--- src/rtl/uart_bus_master.sv ---
// UART debug initiator: 'W' ADDR DATA and 'R' ADDR commands drive single cycles on the 8-bit peripheral bus.
// Build with UART_BUS_MASTER_WRITE_ACK_EN defined to have writes answered with a 'K' byte.
module uart_bus_master #(
    parameter int CLKS_PER_BIT = 104
) (
    input  logic       i_clk,
    input  logic       rst,
    input  logic       i_uart_rx,
    output logic       o_uart_tx,
    input  logic [7:0] i_peripDataToCPU,
    output logic [7:0] o_peripAddr,
    output logic [7:0] o_peripDataFromCPU,
    output logic       o_peripWrSig,
    output logic       o_peripRdSig,
    output logic       o_busy
);
    localparam int CW = $clog2(CLKS_PER_BIT);
    localparam logic [CW-1:0] LAST = CW'(CLKS_PER_BIT - 1);
    localparam logic [CW-1:0] HALF = CW'(CLKS_PER_BIT / 2 - 1);

    typedef enum logic [1:0] {RX_IDLE, RX_START, RX_DATA, RX_STOP} rx_state_t;
    typedef enum logic [1:0] {TX_IDLE, TX_START, TX_DATA, TX_STOP} tx_state_t;
    typedef enum logic [3:0] {
        S_IDLE, S_GET_WADDR, S_GET_WDATA, S_BUS_WR, S_ACK, S_GET_RADDR,
        S_BUS_RD, S_RD_WAIT, S_RD_CAP, S_SEND, S_SEND_WAIT
    } state_t;

    rx_state_t       rx_state;
    logic            rx_s1, rx_s2, rx_s3;
    logic [CW-1:0]   rx_cnt;
    logic [2:0]      rx_bit;
    logic [7:0]      rx_byte;
    logic            rx_valid;

    tx_state_t       tx_state;
    logic [CW-1:0]   tx_cnt;
    logic [2:0]      tx_bit;
    logic [7:0]      tx_shreg;
    logic [7:0]      tx_byte;
    logic            tx_load;
    logic            tx_done;

    state_t          state, state_nxt;

    // RX: rx_s3 is only used to see the falling edge that opens a frame
    always_ff @(posedge i_clk or posedge rst) begin
        if (rst) begin
            rx_s1    <= 1'b1;
            rx_s2    <= 1'b1;
            rx_s3    <= 1'b1;
            rx_state <= RX_IDLE;
            rx_cnt   <= '0;
            rx_bit   <= '0;
            rx_byte  <= '0;
            rx_valid <= 1'b0;
        end else begin
            rx_s1    <= i_uart_rx;
            rx_s2    <= rx_s1;
            rx_s3    <= rx_s2;
            rx_valid <= 1'b0;
            case (rx_state)
                RX_IDLE: begin
                    if (rx_s3 && !rx_s2) begin
                        rx_state <= RX_START;
                        rx_cnt   <= '0;
                    end
                end
                RX_START: begin
                    if (rx_cnt == HALF) begin
                        rx_cnt   <= '0;
                        rx_bit   <= '0;
                        rx_state <= rx_s2 ? RX_IDLE : RX_DATA;
                    end else begin
                        rx_cnt <= rx_cnt + 1'b1;
                    end
                end
                RX_DATA: begin
                    if (rx_cnt == LAST) begin
                        rx_cnt  <= '0;
                        rx_byte <= {rx_s2, rx_byte[7:1]};
                        rx_bit  <= rx_bit + 1'b1;
                        if (rx_bit == 3'd7)
                            rx_state <= RX_STOP;
                    end else begin
                        rx_cnt <= rx_cnt + 1'b1;
                    end
                end
                RX_STOP: begin
                    if (rx_cnt == LAST) begin
                        rx_state <= RX_IDLE;
                        rx_valid <= rx_s2;
                    end else begin
                        rx_cnt <= rx_cnt + 1'b1;
                    end
                end
                default: rx_state <= RX_IDLE;
            endcase
        end
    end

    always_ff @(posedge i_clk or posedge rst) begin
        if (rst) begin
            tx_state  <= TX_IDLE;
            tx_cnt    <= '0;
            tx_bit    <= '0;
            tx_shreg  <= '0;
            o_uart_tx <= 1'b1;
            tx_done   <= 1'b0;
        end else begin
            tx_done <= 1'b0;
            case (tx_state)
                TX_IDLE: begin
                    if (tx_load) begin
                        tx_shreg  <= tx_byte;
                        o_uart_tx <= 1'b0;
                        tx_cnt    <= '0;
                        tx_state  <= TX_START;
                    end
                end
                TX_START: begin
                    if (tx_cnt == LAST) begin
                        tx_cnt    <= '0;
                        tx_bit    <= '0;
                        o_uart_tx <= tx_shreg[0];
                        tx_state  <= TX_DATA;
                    end else begin
                        tx_cnt <= tx_cnt + 1'b1;
                    end
                end
                TX_DATA: begin
                    if (tx_cnt == LAST) begin
                        tx_cnt <= '0;
                        if (tx_bit == 3'd7) begin
                            o_uart_tx <= 1'b1;
                            tx_state  <= TX_STOP;
                        end else begin
                            o_uart_tx <= tx_shreg[1];
                            tx_shreg  <= {1'b0, tx_shreg[7:1]};
                            tx_bit    <= tx_bit + 1'b1;
                        end
                    end else begin
                        tx_cnt <= tx_cnt + 1'b1;
                    end
                end
                TX_STOP: begin
                    if (tx_cnt == LAST) begin
                        tx_state <= TX_IDLE;
                        tx_done  <= 1'b1;
                    end else begin
                        tx_cnt <= tx_cnt + 1'b1;
                    end
                end
                default: tx_state <= TX_IDLE;
            endcase
        end
    end

    always_ff @(posedge i_clk or posedge rst) begin
        if (rst)
            state <= S_IDLE;
        else
            state <= state_nxt;
    end

    // Bytes arriving outside IDLE/GET_* fall through the default hold and are lost
    always_comb begin
        state_nxt    = state;
        o_peripWrSig = 1'b0;
        o_peripRdSig = 1'b0;
        tx_load      = 1'b0;
        o_busy       = (state != S_IDLE);
        case (state)
            S_IDLE: begin
                if (rx_valid && rx_byte == 8'h57)
                    state_nxt = S_GET_WADDR;
                else if (rx_valid && rx_byte == 8'h52)
                    state_nxt = S_GET_RADDR;
            end
            S_GET_WADDR: if (rx_valid) state_nxt = S_GET_WDATA;
            S_GET_WDATA: if (rx_valid) state_nxt = S_BUS_WR;
            S_BUS_WR: begin
                o_peripWrSig = 1'b1;
`ifdef UART_BUS_MASTER_WRITE_ACK_EN
                state_nxt    = S_ACK;
`else
                state_nxt    = S_IDLE;
`endif
            end
            S_ACK:       state_nxt = S_SEND;
            S_GET_RADDR: if (rx_valid) state_nxt = S_BUS_RD;
            S_BUS_RD: begin
                o_peripRdSig = 1'b1;
                state_nxt    = S_RD_WAIT;
            end
            S_RD_WAIT:   state_nxt = S_RD_CAP;
            S_RD_CAP:    state_nxt = S_SEND;
            S_SEND: begin
                tx_load   = 1'b1;
                state_nxt = S_SEND_WAIT;
            end
            S_SEND_WAIT: if (tx_done) state_nxt = S_IDLE;
            default:     state_nxt = S_IDLE;
        endcase
    end

    always_ff @(posedge i_clk or posedge rst) begin
        if (rst) begin
            o_peripAddr        <= '0;
            o_peripDataFromCPU <= '0;
            tx_byte            <= '0;
        end else begin
            if (rx_valid && (state == S_GET_WADDR || state == S_GET_RADDR))
                o_peripAddr <= rx_byte;
            if (rx_valid && state == S_GET_WDATA)
                o_peripDataFromCPU <= rx_byte;
            if (state == S_RD_CAP)
                tx_byte <= i_peripDataToCPU;
            if (state == S_ACK)
                tx_byte <= 8'h4B;
        end
    end
endmodule
--- config.mk ---
export PLATFORM = asap7
export DESIGN_NAME = uart_bus_master
export DESIGN_NICKNAME = d
export VERILOG_FILES = /design/src/rtl/uart_bus_master.sv
export SDC_FILE = /design/constraint.sdc
export NUM_CORES = 1
export LEC_CHECK = 0
export ABC_CLOCK_PERIOD_IN_PS = 379
export BUFFER_PORTS_ARGS = -buffer_cell BUFx2_ASAP7_75t_R
export CAP_MARGIN = 10
export CORE_AREA = 1 1 13.1 13.3
export CORNER = BC
export DETAILED_ROUTE_END_ITERATION = 6
export DIE_AREA = 0 0 14.1 14.3
export HOLD_SLACK_MARGIN = 10.0
export PLACE_DENSITY = 0.61
export SLEW_MARGIN = 10
export SYNTH_ARGS = -nofsm -noshare
export SYNTH_HDL_FRONTEND = slang
export SYNTH_SLANG_ARGS = --single-unit
--- constraint.sdc ---
# times in ps, capacitances in fF
create_clock -name i_clk -period 379 [get_ports i_clk]
set_clock_uncertainty 5 [all_clocks]
set_input_delay 37.9 -clock i_clk [delete_from_list [all_inputs] [get_ports i_clk]]
set_output_delay 37.9 -clock i_clk [all_outputs]
set_load 0.5 [all_outputs]
==> metrics, run 1 <==
run status=completed; Starting Density=0.401; critical path type=flop to flop; Worst slew margin=0.576; worst path required time=between 400 and 500 ps; final hold vios=0; # clock sinks=74; maxcap violations=0; maximum vdd drop=around 1.9 mV; Max clock buf depth=2; Worst Max-Slew Pin Slew=about 140 ps; grt ovf=0; Nets=534; grt M4 use=0.0206; M3 Usage GRT=0.125; Die Span X=between 10 and 15 microns; wire per inst=approximately 1.7 microns; worst-skew pair later-pin latency=slightly below 50 ps; highest cell delay on the worst timing path=roughly 63 ps; hold crit path type=primary input to async pin; fillers=770; GRT Max-Usage Layer=M2; CP Max Fanout=15; die area=a little over 200 sq um; Syn. warnings=1; DRC violations left=0; Final setup viols=0; Post-synth ARST share=1.00; DP HPWL=767 microns; Leak=roughly 33 nW; commonest non-fill, non-tap cells in the layout=DFFASRHQNx1 (74), TIEHIx1 (74), INVx1 (58); Clk pin slew, worst setup/hold paths=about 18 ps; Mapped Area=around 59 sq um; M2 GRT Util=0.162; CP Cell Sequence=OR3x1, OR5x1, AO32x1, AOI211x1, AO21x2; Critical Path AT=slightly below 300 ps; Critical Path Slowest Stage Cell=AO32x1; Final Max Tran Viols=0; Final ANT Viol Nets=0; Rows=45; Setup TNS=0 ps; core area=146 sq um; Die H=between 10 and 15 microns; Synth-to-Final Area Change=16.0%; CTS tree=built; initial drt markers=69; mean post-synth cell area=0.142 sq um; RSZ-0062 raised after global routing=false; Primary FF master, synth=DFFASRHQNx1; Clock Root Buffer=BUFx4; post-synth cell types=32; H-tree lvl count=3; first-pass GRT wire length=approximately 1800 microns; via count=just under 4,000; Seq/Total Area, Yosys=0.478; drt pass-1 iters=2; Power Density=7850 nW/um^2; layout cell share with drive strength beyond 1=0.264; FF+latch count, synth=between 70 and 80; Syn Inst Count=slightly above 400; R2R Path Start=tx_cnt[0]; GRT Overall Usage=0.0672; pin count of the biggest net entering global routing=40; Critical Path End Type=flop; Vias/cell=between 6 and 7; number of top-level pins=31; PnR Total Power=about 530 uW; Max Clk Rate=approximately 3.8 GHz; r2r setup slk=roughly 110 ps; GPL Wtd Cong=~0.53; Inserted Diodes=0; Post-Route WL=~1100 microns; Final period util=0.699; min Tclk post-route=around 260 ps; reg2reg end=tx_shreg[0]; CTS Buf Count=9; Setup crit start kind=flop; Port Buffers=30; cells on worst reg2reg path=5; vias in the first global route=about 3,800
==> layout make-up <==
| cell class | instances | area (sq um) | area share |
|---|---|---|---|
| repair buffers | 47 | 3.46 | 0.0508 |
| flip-flops and latches | 74 | 28.1 | 0.412 |
| well taps | 90 | 2.62 | 0.0386 |
| clock inverters | 3 | 0.262 | 0.00386 |
| tie cells | 74 | 3.24 | 0.0476 |
| inverters | 59 | 2.60 | 0.0381 |
| multi-input cells | 258 | 26.3 | 0.387 |
| clock buffers | 12 | 1.46 | 0.0214 |
==> worst max-delay path by stage <==
stage / from / endpoint / slack, ps
after floorplan: rst / o_uart_tx / 138
after global placement: tx_cnt[0] / tx_shreg[0] / 122
after detailed placement: tx_cnt[0] / tx_shreg[1] / 118
after CTS: tx_cnt[0] / tx_shreg[1] / 114
after global routing: tx_cnt[0] / tx_shreg[0] / 103
final: tx_cnt[0] / tx_shreg[0] / 114
==> registers in the layout (all words and copies together) (netlist names) <==
register            cells
o_peripAddr             8
o_peripDataFromCPU      8
o_uart_tx               1
rx_bit                  3
rx_byte                 8
rx_cnt                  7
rx_s1                   1
rx_s2                   1
rx_s3                   1
rx_state                2
rx_valid                1
state                   4
tx_bit                  3
tx_byte                 8
tx_cnt                  7
tx_done                 1
tx_shreg                8
tx_state                2
==> routing by layer <==
layer  vias up  wire [microns]
M3         154             503
M6           0               0
M7           -               0
M4          33              67
M2        2239             456
M1        1529               -
M5           0              32
==> kinds of logic (layout without fill, tap and decap cells) <==
kind of cell / count (synthesis) / after routing / synth area share
AO/OA/AOI/OAI: 101 / 101 / 0.197
flip-flops: 74 / 74 / 0.478
other: 1 / 74 / 0.000746
AND/OR/NAND/NOR: 150 / 150 / 0.233
buffers and inverters: 79 / 121 / 0.0721
XOR/XNOR: 7 / 7 / 0.0191
==> worst max-delay path: cells and delay by family, from the launching register on <==
| kind | cells | cell delay (ps) |
|---|---|---|
| flops | 1 | 53 |
| simple gates | 2 | 91 |
| compound gates | 3 | 96 |
==> cells in the mapped netlist, types with 7 or more instances <==
cell | instances | area, sq um
OR3x1 | 18 | 1.57
OR2x2 | 8 | 0.700
AOI211x1 | 8 | 1.40
AO22x1 | 7 | 0.919
INVx1 | 59 | 2.58
NOR2x1 | 16 | 1.40
BUFx2 | 15 | 1.09
OA21x2 | 27 | 2.76
AOI21x1 | 15 | 1.75
NAND2x1 | 40 | 3.50
AND3x1 | 18 | 1.57
DFFASRHQNx1 | 74 | 28.1
AND2x2 | 27 | 2.36
OR4x1 | 8 | 0.816
AO21x1 | 23 | 2.01
==> timing repair <==
action | 4_1_cts | 5_1_grt
hold endpoints to repair | 8 | 1
endpoints found under the setup margin | 0 | 0
setup buffers | 0 | 0
resized for setup | 0 | 0
hold buffers | 14 | 1
==> metrics by stage <==
stage	setup WS [ps]	hold slack [ps]	cell area (sq um)	std cells	utilization
6_report	114	13.1	68.0	617	0.465
5_1_grt	103	13.8	68.0	617	0.465
4_1_cts	114	10.1	68.0	616	0.464
3_5_place_dp	118	26.5	65.2	587	0.446
3_3_place_gp	122	26.6	65.2	587	0.446
2_1_floorplan	138	22.9	61.9	485	-
==> power by group <==
| group | internal [mW] | total [mW] | switching, mW |
|---|---|---|---|
| logic | 0.0475 | 0.109 | 0.0619 |
| clock network | 0.100 | 0.206 | 0.106 |
| registers | 0.193 | 0.219 | 0.0259 |
Power figures use the tool's default switching activity.
==> run 2: changes to the inputs <==
--- a/config.mk
+++ b/config.mk
@@ -5,7 +5,7 @@
 export SDC_FILE = /design/constraint.sdc
 export NUM_CORES = 1
 export LEC_CHECK = 0
-export ABC_CLOCK_PERIOD_IN_PS = 379
+export ABC_CLOCK_PERIOD_IN_PS = 255
 export BUFFER_PORTS_ARGS = -buffer_cell BUFx2_ASAP7_75t_R
 export CAP_MARGIN = 10
 export CORE_AREA = 1 1 13.1 13.3
==> constraint.sdc (replaced) <==
# times in ps, capacitances in fF
create_clock -name i_clk -period 255 [get_ports i_clk]
set_clock_uncertainty 5 [all_clocks]
set_input_delay 25.5 -clock i_clk [delete_from_list [all_inputs] [get_ports i_clk]]
set_output_delay 25.5 -clock i_clk [all_outputs]
set_load 0.5 [all_outputs]
==> run 2 against run 1 <==
- critical path depth unchanged
- count of clock-buffer cells in the layout increased by 2
- critical endpoint is now tx_shreg[5]
- routed wire length increased by 2.1%
==> metrics, run 2 (synthesis gave the netlist of run 1 again) <==
grt M4 use=0.0166 (-0.00399); Die Span X=14.1 microns (unchanged); H-tree lvl count=3 (unchanged); CP Max Fanout=15 (unchanged); drt pass-1 iters=4 (+2); worst path required time=283 ps (-124 ps); initial drt markers=100 (+45%); M3 Usage GRT=0.129 (+0.00417); hold crit path type=primary input to flop; critical path type=flop to flop; final hold vios=0 (unchanged); Worst Max-Slew Pin Slew=113 ps (-22.4 ps); Die H=14.3 microns (unchanged); dpl cells=597 (+1.7%); Nets=554 (+3.7%); worst-skew pair later-pin latency=47 ps (about the same); post-CTS sizing=0 (unchanged); M2 GRT Util=0.171 (+0.00970); GPL Wtd Cong=0.539 (+2.7%); run status=completed; wire per inst=1.70 microns (-1.3%); Final setup viols=0 (unchanged); Critical Path End Type=flop; RSZ-0062 raised after global routing=false; Max Clk Rate=4.21 GHz (+12%); Final Max Tran Viols=0 (unchanged); Power Density=12,000 nW/um^2 (+53%); first-pass GRT wire length=1820 microns (+3.4%); Vias/cell=6.32 (-1.5%); Critical Path AT=266 ps (-27 ps); maxcap violations=0 (unchanged); core area=146 sq um (unchanged); Leak=35.6 nW (+7.3%); post-place setup slack=24.1 ps (-94.4 ps); Setup crit start kind=flop; Max clock buf depth=2 (unchanged); maximum vdd drop=3.48 mV (+80%); CTS Buf Count=9 (unchanged); Final ANT Viol Nets=0 (unchanged); setup bufs post-CTS=0 (unchanged); GRT Max-Usage Layer=M2; # clock sinks=74 (unchanged); Inserted Diodes=0 (unchanged); DP HPWL=790 microns (+2.9%); min Tclk post-route=237 ps (-27.5 ps); Clk pin slew, worst setup/hold paths=18 ps (about the same); number of top-level pins=31 (unchanged); Setup TNS=0 ps (unchanged); Hold Worst Slack=11.7 ps (-1.33 ps); Synth-to-Final Area Change=19.4%; final worst setup slack=17.6 ps (-96.5 ps); via count=4,030 (+1.9%); pin count of the biggest net entering global routing=32 (-20%); Rows=45 (unchanged); Port Buffers=30 (unchanged); grt ovf=0 (unchanged); commonest non-fill, non-tap cells in the layout=DFFASRHQNx1 (74), TIEHIx1 (74), INVx1 (58); Starting Density=0.401 (unchanged); Layout Cells excl Fill=638 (+3.4%); layout cell share with drive strength beyond 1=0.292 (+0.0282); die area=202 sq um (unchanged); Post-Route WL=1080 microns (+2.1%); GRT Overall Usage=0.0693 (+0.00216); DRC violations left=0 (unchanged); CTS tree=built; vias in the first global route=3,777 (+0.61%); Clock Root Buffer=BUFx4; Final period util=0.931 (+0.232); Worst slew margin=0.645 (+0.0699)
## run 2: worst max-delay path: stages, from the launching register on
cell and delay (ps):
DFFASRHQNx1 54, OR3x1 32, OR5x1 38, AO32x1 56, AOI211x1 19, AO21x1 15
## run 2: path summary, 6_finish.rpt
| kind | slack (ps) | cells past startpoint | endpoint | startpoint |
|---|---|---|---|---|
| max | 18 | 5 | tx_shreg[5] | tx_cnt[0] |
| min | 12 | 4 | tx_byte[0] | i_peripDataToCPU[0] |
| max reg2reg | 18 | 5 | tx_shreg[5] | tx_cnt[0] |
| min reg2reg | 29 | 1 | rx_s2 | rx_s1 |
| max in group asynchronous | 157 | 5 | rx_byte[0] | rst |
| min in group asynchronous | 20 | 4 | tx_byte[3] | rst |
## run 2: cell type report
type / count / area, sq um
Clock buffer: 14 / 1.91
Clock inverter: 2 / 0.175
Fill cell: 764 / 76.3
Inverter: 59 / 2.60
Multi-Input combinational cell: 258 / 26.3
Sequential cell: 74 / 28.1
Tap cell: 90 / 2.62
Tie cell: 74 / 3.24
Timing Repair Buffer: 67 / 5.12
## run 2: where the power goes
part	internal (mW)	total [mW]	switching, mW
sequential	0.287	0.325	0.0385
combinational	0.0726	0.166	0.0936
clock	0.194	0.351	0.157
## run 2: timing repair
| action | 4_1_cts | 5_1_grt |
|---|---|---|
| setup endpoints to repair | 0 | 0 |
| endpoints found under the hold margin | 33 | 0 |
| hold buffers | 25 | 0 |
## run 2: routing by layer
| metal | up-vias | wire (microns) |
|---|---|---|
| M7 | - | 0 |
| M6 | 0 | 0 |
| M5 | 0 | 31 |
| M4 | 34 | 63 |
| M3 | 161 | 520 |
| M2 | 2265 | 467 |
| M1 | 1570 | - |
## run 2: stage by stage
stage          instance area (sq um)  total power, mW   util
2_1_floorplan                   61.9            0.477      -
3_3_place_gp                    66.1            0.489  0.452
3_5_place_dp                    66.1            0.491  0.452
4_1_cts                         70.1            0.848  0.479
5_1_grt                         70.1            0.873  0.479
6_report                        70.1            0.843  0.479
==> run 3: changes to the inputs <==
--- a/config.mk
+++ b/config.mk
@@ -8,12 +8,16 @@
 export ABC_CLOCK_PERIOD_IN_PS = 255
 export BUFFER_PORTS_ARGS = -buffer_cell BUFx2_ASAP7_75t_R
 export CAP_MARGIN = 10
+export CELL_PAD_IN_SITES_DETAIL_PLACEMENT = 1
+export CELL_PAD_IN_SITES_GLOBAL_PLACEMENT = 1
 export CORE_AREA = 1 1 13.1 13.3
 export CORNER = BC
+export CTS_CLUSTER_DIAMETER = 20
+export CTS_CLUSTER_SIZE = 25
 export DETAILED_ROUTE_END_ITERATION = 6
 export DIE_AREA = 0 0 14.1 14.3
 export HOLD_SLACK_MARGIN = 10.0
-export PLACE_DENSITY = 0.61
+export PLACE_DENSITY = 0.71
 export SLEW_MARGIN = 10
 export SYNTH_ARGS = -nofsm -noshare
 export SYNTH_HDL_FRONTEND = slang
==> run 3 against run 2 <==
- non-clock buffer count rose by 5
- sequential share of layout area rose by 0.13 points
- global-route usage up 0.55 points
- combinational power grew 5%
- setup slack better by 6.8 ps
- routed wire length rose by 9.5%
- largest cell class unchanged
- clock power shrank 21%
- final area down 0.31%
==> metrics, run 3 (synthesis gave the netlist of run 1 again) <==
commonest non-fill, non-tap cells in the layout=DFFASRHQNx1 (74), TIEHIx1 (74), INVx1 (58); Setup crit start kind=flop; # clock sinks=74 (unchanged); Layout Cells excl Fill=643 (+0.78%); GPL Wtd Cong=0.544 (+0.83%); critical path type=flop to flop; Inserted Diodes=0 (unchanged); Die Span X=14.1 microns (unchanged); via count=4,188 (+3.9%); Worst slew margin=0.649 (+0.00395); Max Clk Rate=4.34 GHz (+3.0%); RSZ-0062 raised after global routing=false; r2r setup slk=24 ps (+7 ps); Rows=45 (unchanged); Nets=559 (+0.90%); die area=202 sq um (unchanged); Final ANT Viol Nets=0 (unchanged); grt M4 use=0.0164 (-0.000200); Setup TNS=0 ps (unchanged); drt pass-1 iters=3 (-1); Clock Root Buffer=BUFx4; min Tclk post-route=231 ps (-6.81 ps); hold crit path type=primary input to flop; M3 Usage GRT=0.152 (+0.0231); dpl cells=601 (+0.67%); CTS Buf Count=9 (unchanged); Die H=14.3 microns (unchanged); Synth-to-Final Area Change=19.0%; Leak=35.4 nW (-0.49%); final core occ=0.477 (-0.00150); GRT Overall Usage=0.0749 (+0.00554); Final period util=0.904 (-0.0267); Starting Density=0.401 (unchanged); Final Max Tran Viols=0 (unchanged); run status=completed; first-pass GRT wire length=1940 microns (+6.9%); CTS tree=built; WL M2=465 microns (-0.43%); maximum vdd drop=3.21 mV (-7.9%); worst-skew pair later-pin latency=48 ps (about the same); CP Max Fanout=12 (-3); number of top-level pins=31 (unchanged); Critical Path AT=269 ps (+4 ps); M3 wire len=609 microns (+17%); final hold vios=0 (unchanged); Critical Path End Type=flop; M2 GRT Util=0.167 (-0.00412); worst path required time=294 ps (+10 ps); Power Density=11,000 nW/um^2 (-8.2%); Vias/cell=6.51 (+3.1%); Routed M4 length=69 microns (+9.5%); Max clock buf depth=2 (unchanged); H-tree lvl count=3 (unchanged); core area=146 sq um (unchanged); Clk pin slew, worst setup/hold paths=19 ps (about the same); wire per inst=1.84 microns (+8.7%); setup bufs post-CTS=0 (unchanged); Final setup viols=0 (unchanged); pin count of the biggest net entering global routing=34 (+6.3%); layout cell share with drive strength beyond 1=0.298 (+0.00640); initial drt markers=58 (-42%); GRT Max-Usage Layer=M2; Post-Route WL=1190 microns (+9.5%); maxcap violations=0 (unchanged); Port Buffers=30 (unchanged); grt ovf=0 (unchanged); vias in the first global route=4,029 (+6.7%); Worst Max-Slew Pin Slew=112 ps (-1.26 ps); DP HPWL=867 microns (+9.8%); DRC violations left=0 (unchanged)
## run 3: cell types whose count changed in the layout (fill, tap and decap cells not counted)
cell	before	now
BUFx6f	1	0
BUFx3	11	16
INVx4	0	1
INVx5	1	2
INVx3	1	3
BUFx12	2	0
BUFx8	3	0
BUFx2	55	57
## run 3: per-stage QoR
step / worst slack (ps) / area [sq um] / hold WS, ps / total power [mW]
final: 24.4 / 69.8 / 18.6 / 0.771
after global routing: 17.5 / 69.8 / 15.0 / 0.802
after CTS: 25.7 / 69.8 / 15.3 / 0.776
after detailed placement: 29.2 / 66.4 / 21.9 / 0.496
after global placement: 34.1 / 66.4 / 21.9 / 0.494
after floorplan: 26.3 / 61.9 / 10.5 / 0.477
## run 3: final cells by class
cell class | count | area [sq um]
clock buffer | 10 | 0.991
tap | 90 | 2.62
tie | 74 | 3.24
timing repair buffer | 72 | 5.48
clock inverter | 6 | 0.510
inverter | 59 | 2.60
multi-input combinational | 258 | 26.3
fill | 999 | 76.5
sequential | 74 | 28.1
## run 3: path summary, 6_finish.rpt
path / to / cells after the start / start
worst max-delay path: tx_shreg[6] / 5 / tx_cnt[0]
worst min-delay path: rx_s1 / 5 / i_uart_rx
worst max register to register: tx_shreg[6] / 5 / tx_cnt[0]
worst min register to register: rx_s2 / 1 / rx_s1
max in group asynchronous: rx_cnt[5] / 5 / rst
min in group asynchronous: tx_byte[3] / 4 / rst
## run 3: critical path, stage by stage, from the launching register on
cell and delay, ps:
DFFASRHQNx1 55, OR3x1 32, OR5x1 37, AO32x1 52
BUFx3 27, AO21x1 16
## run 3: power breakdown
group / switching, mW / leakage, nW / internal (mW) / total, mW
Clock: 0.171 / 1.10 / 0.104 / 0.276
Sequential: 0.0353 / 7.50 / 0.286 / 0.322
Combinational: 0.0978 / 26.8 / 0.0760 / 0.174
Total: 0.305 / 35.4 / 0.466 / 0.771
## run 3: what timing repair did
item                      4_1_cts  5_1_grt
hold endpoints to repair       35        0
hold buffers                   26        0
gates resized for setup         0        0
## run 3: metal layers
metal | vias up | share of wire
M1 | 1580 | -
M2 | 2408 | 0.39
M3 | 161 | 0.51
M4 | 39 | 0.058
M5 | 0 | 0.035
M6 | 0 | 0
M7 | - | 0
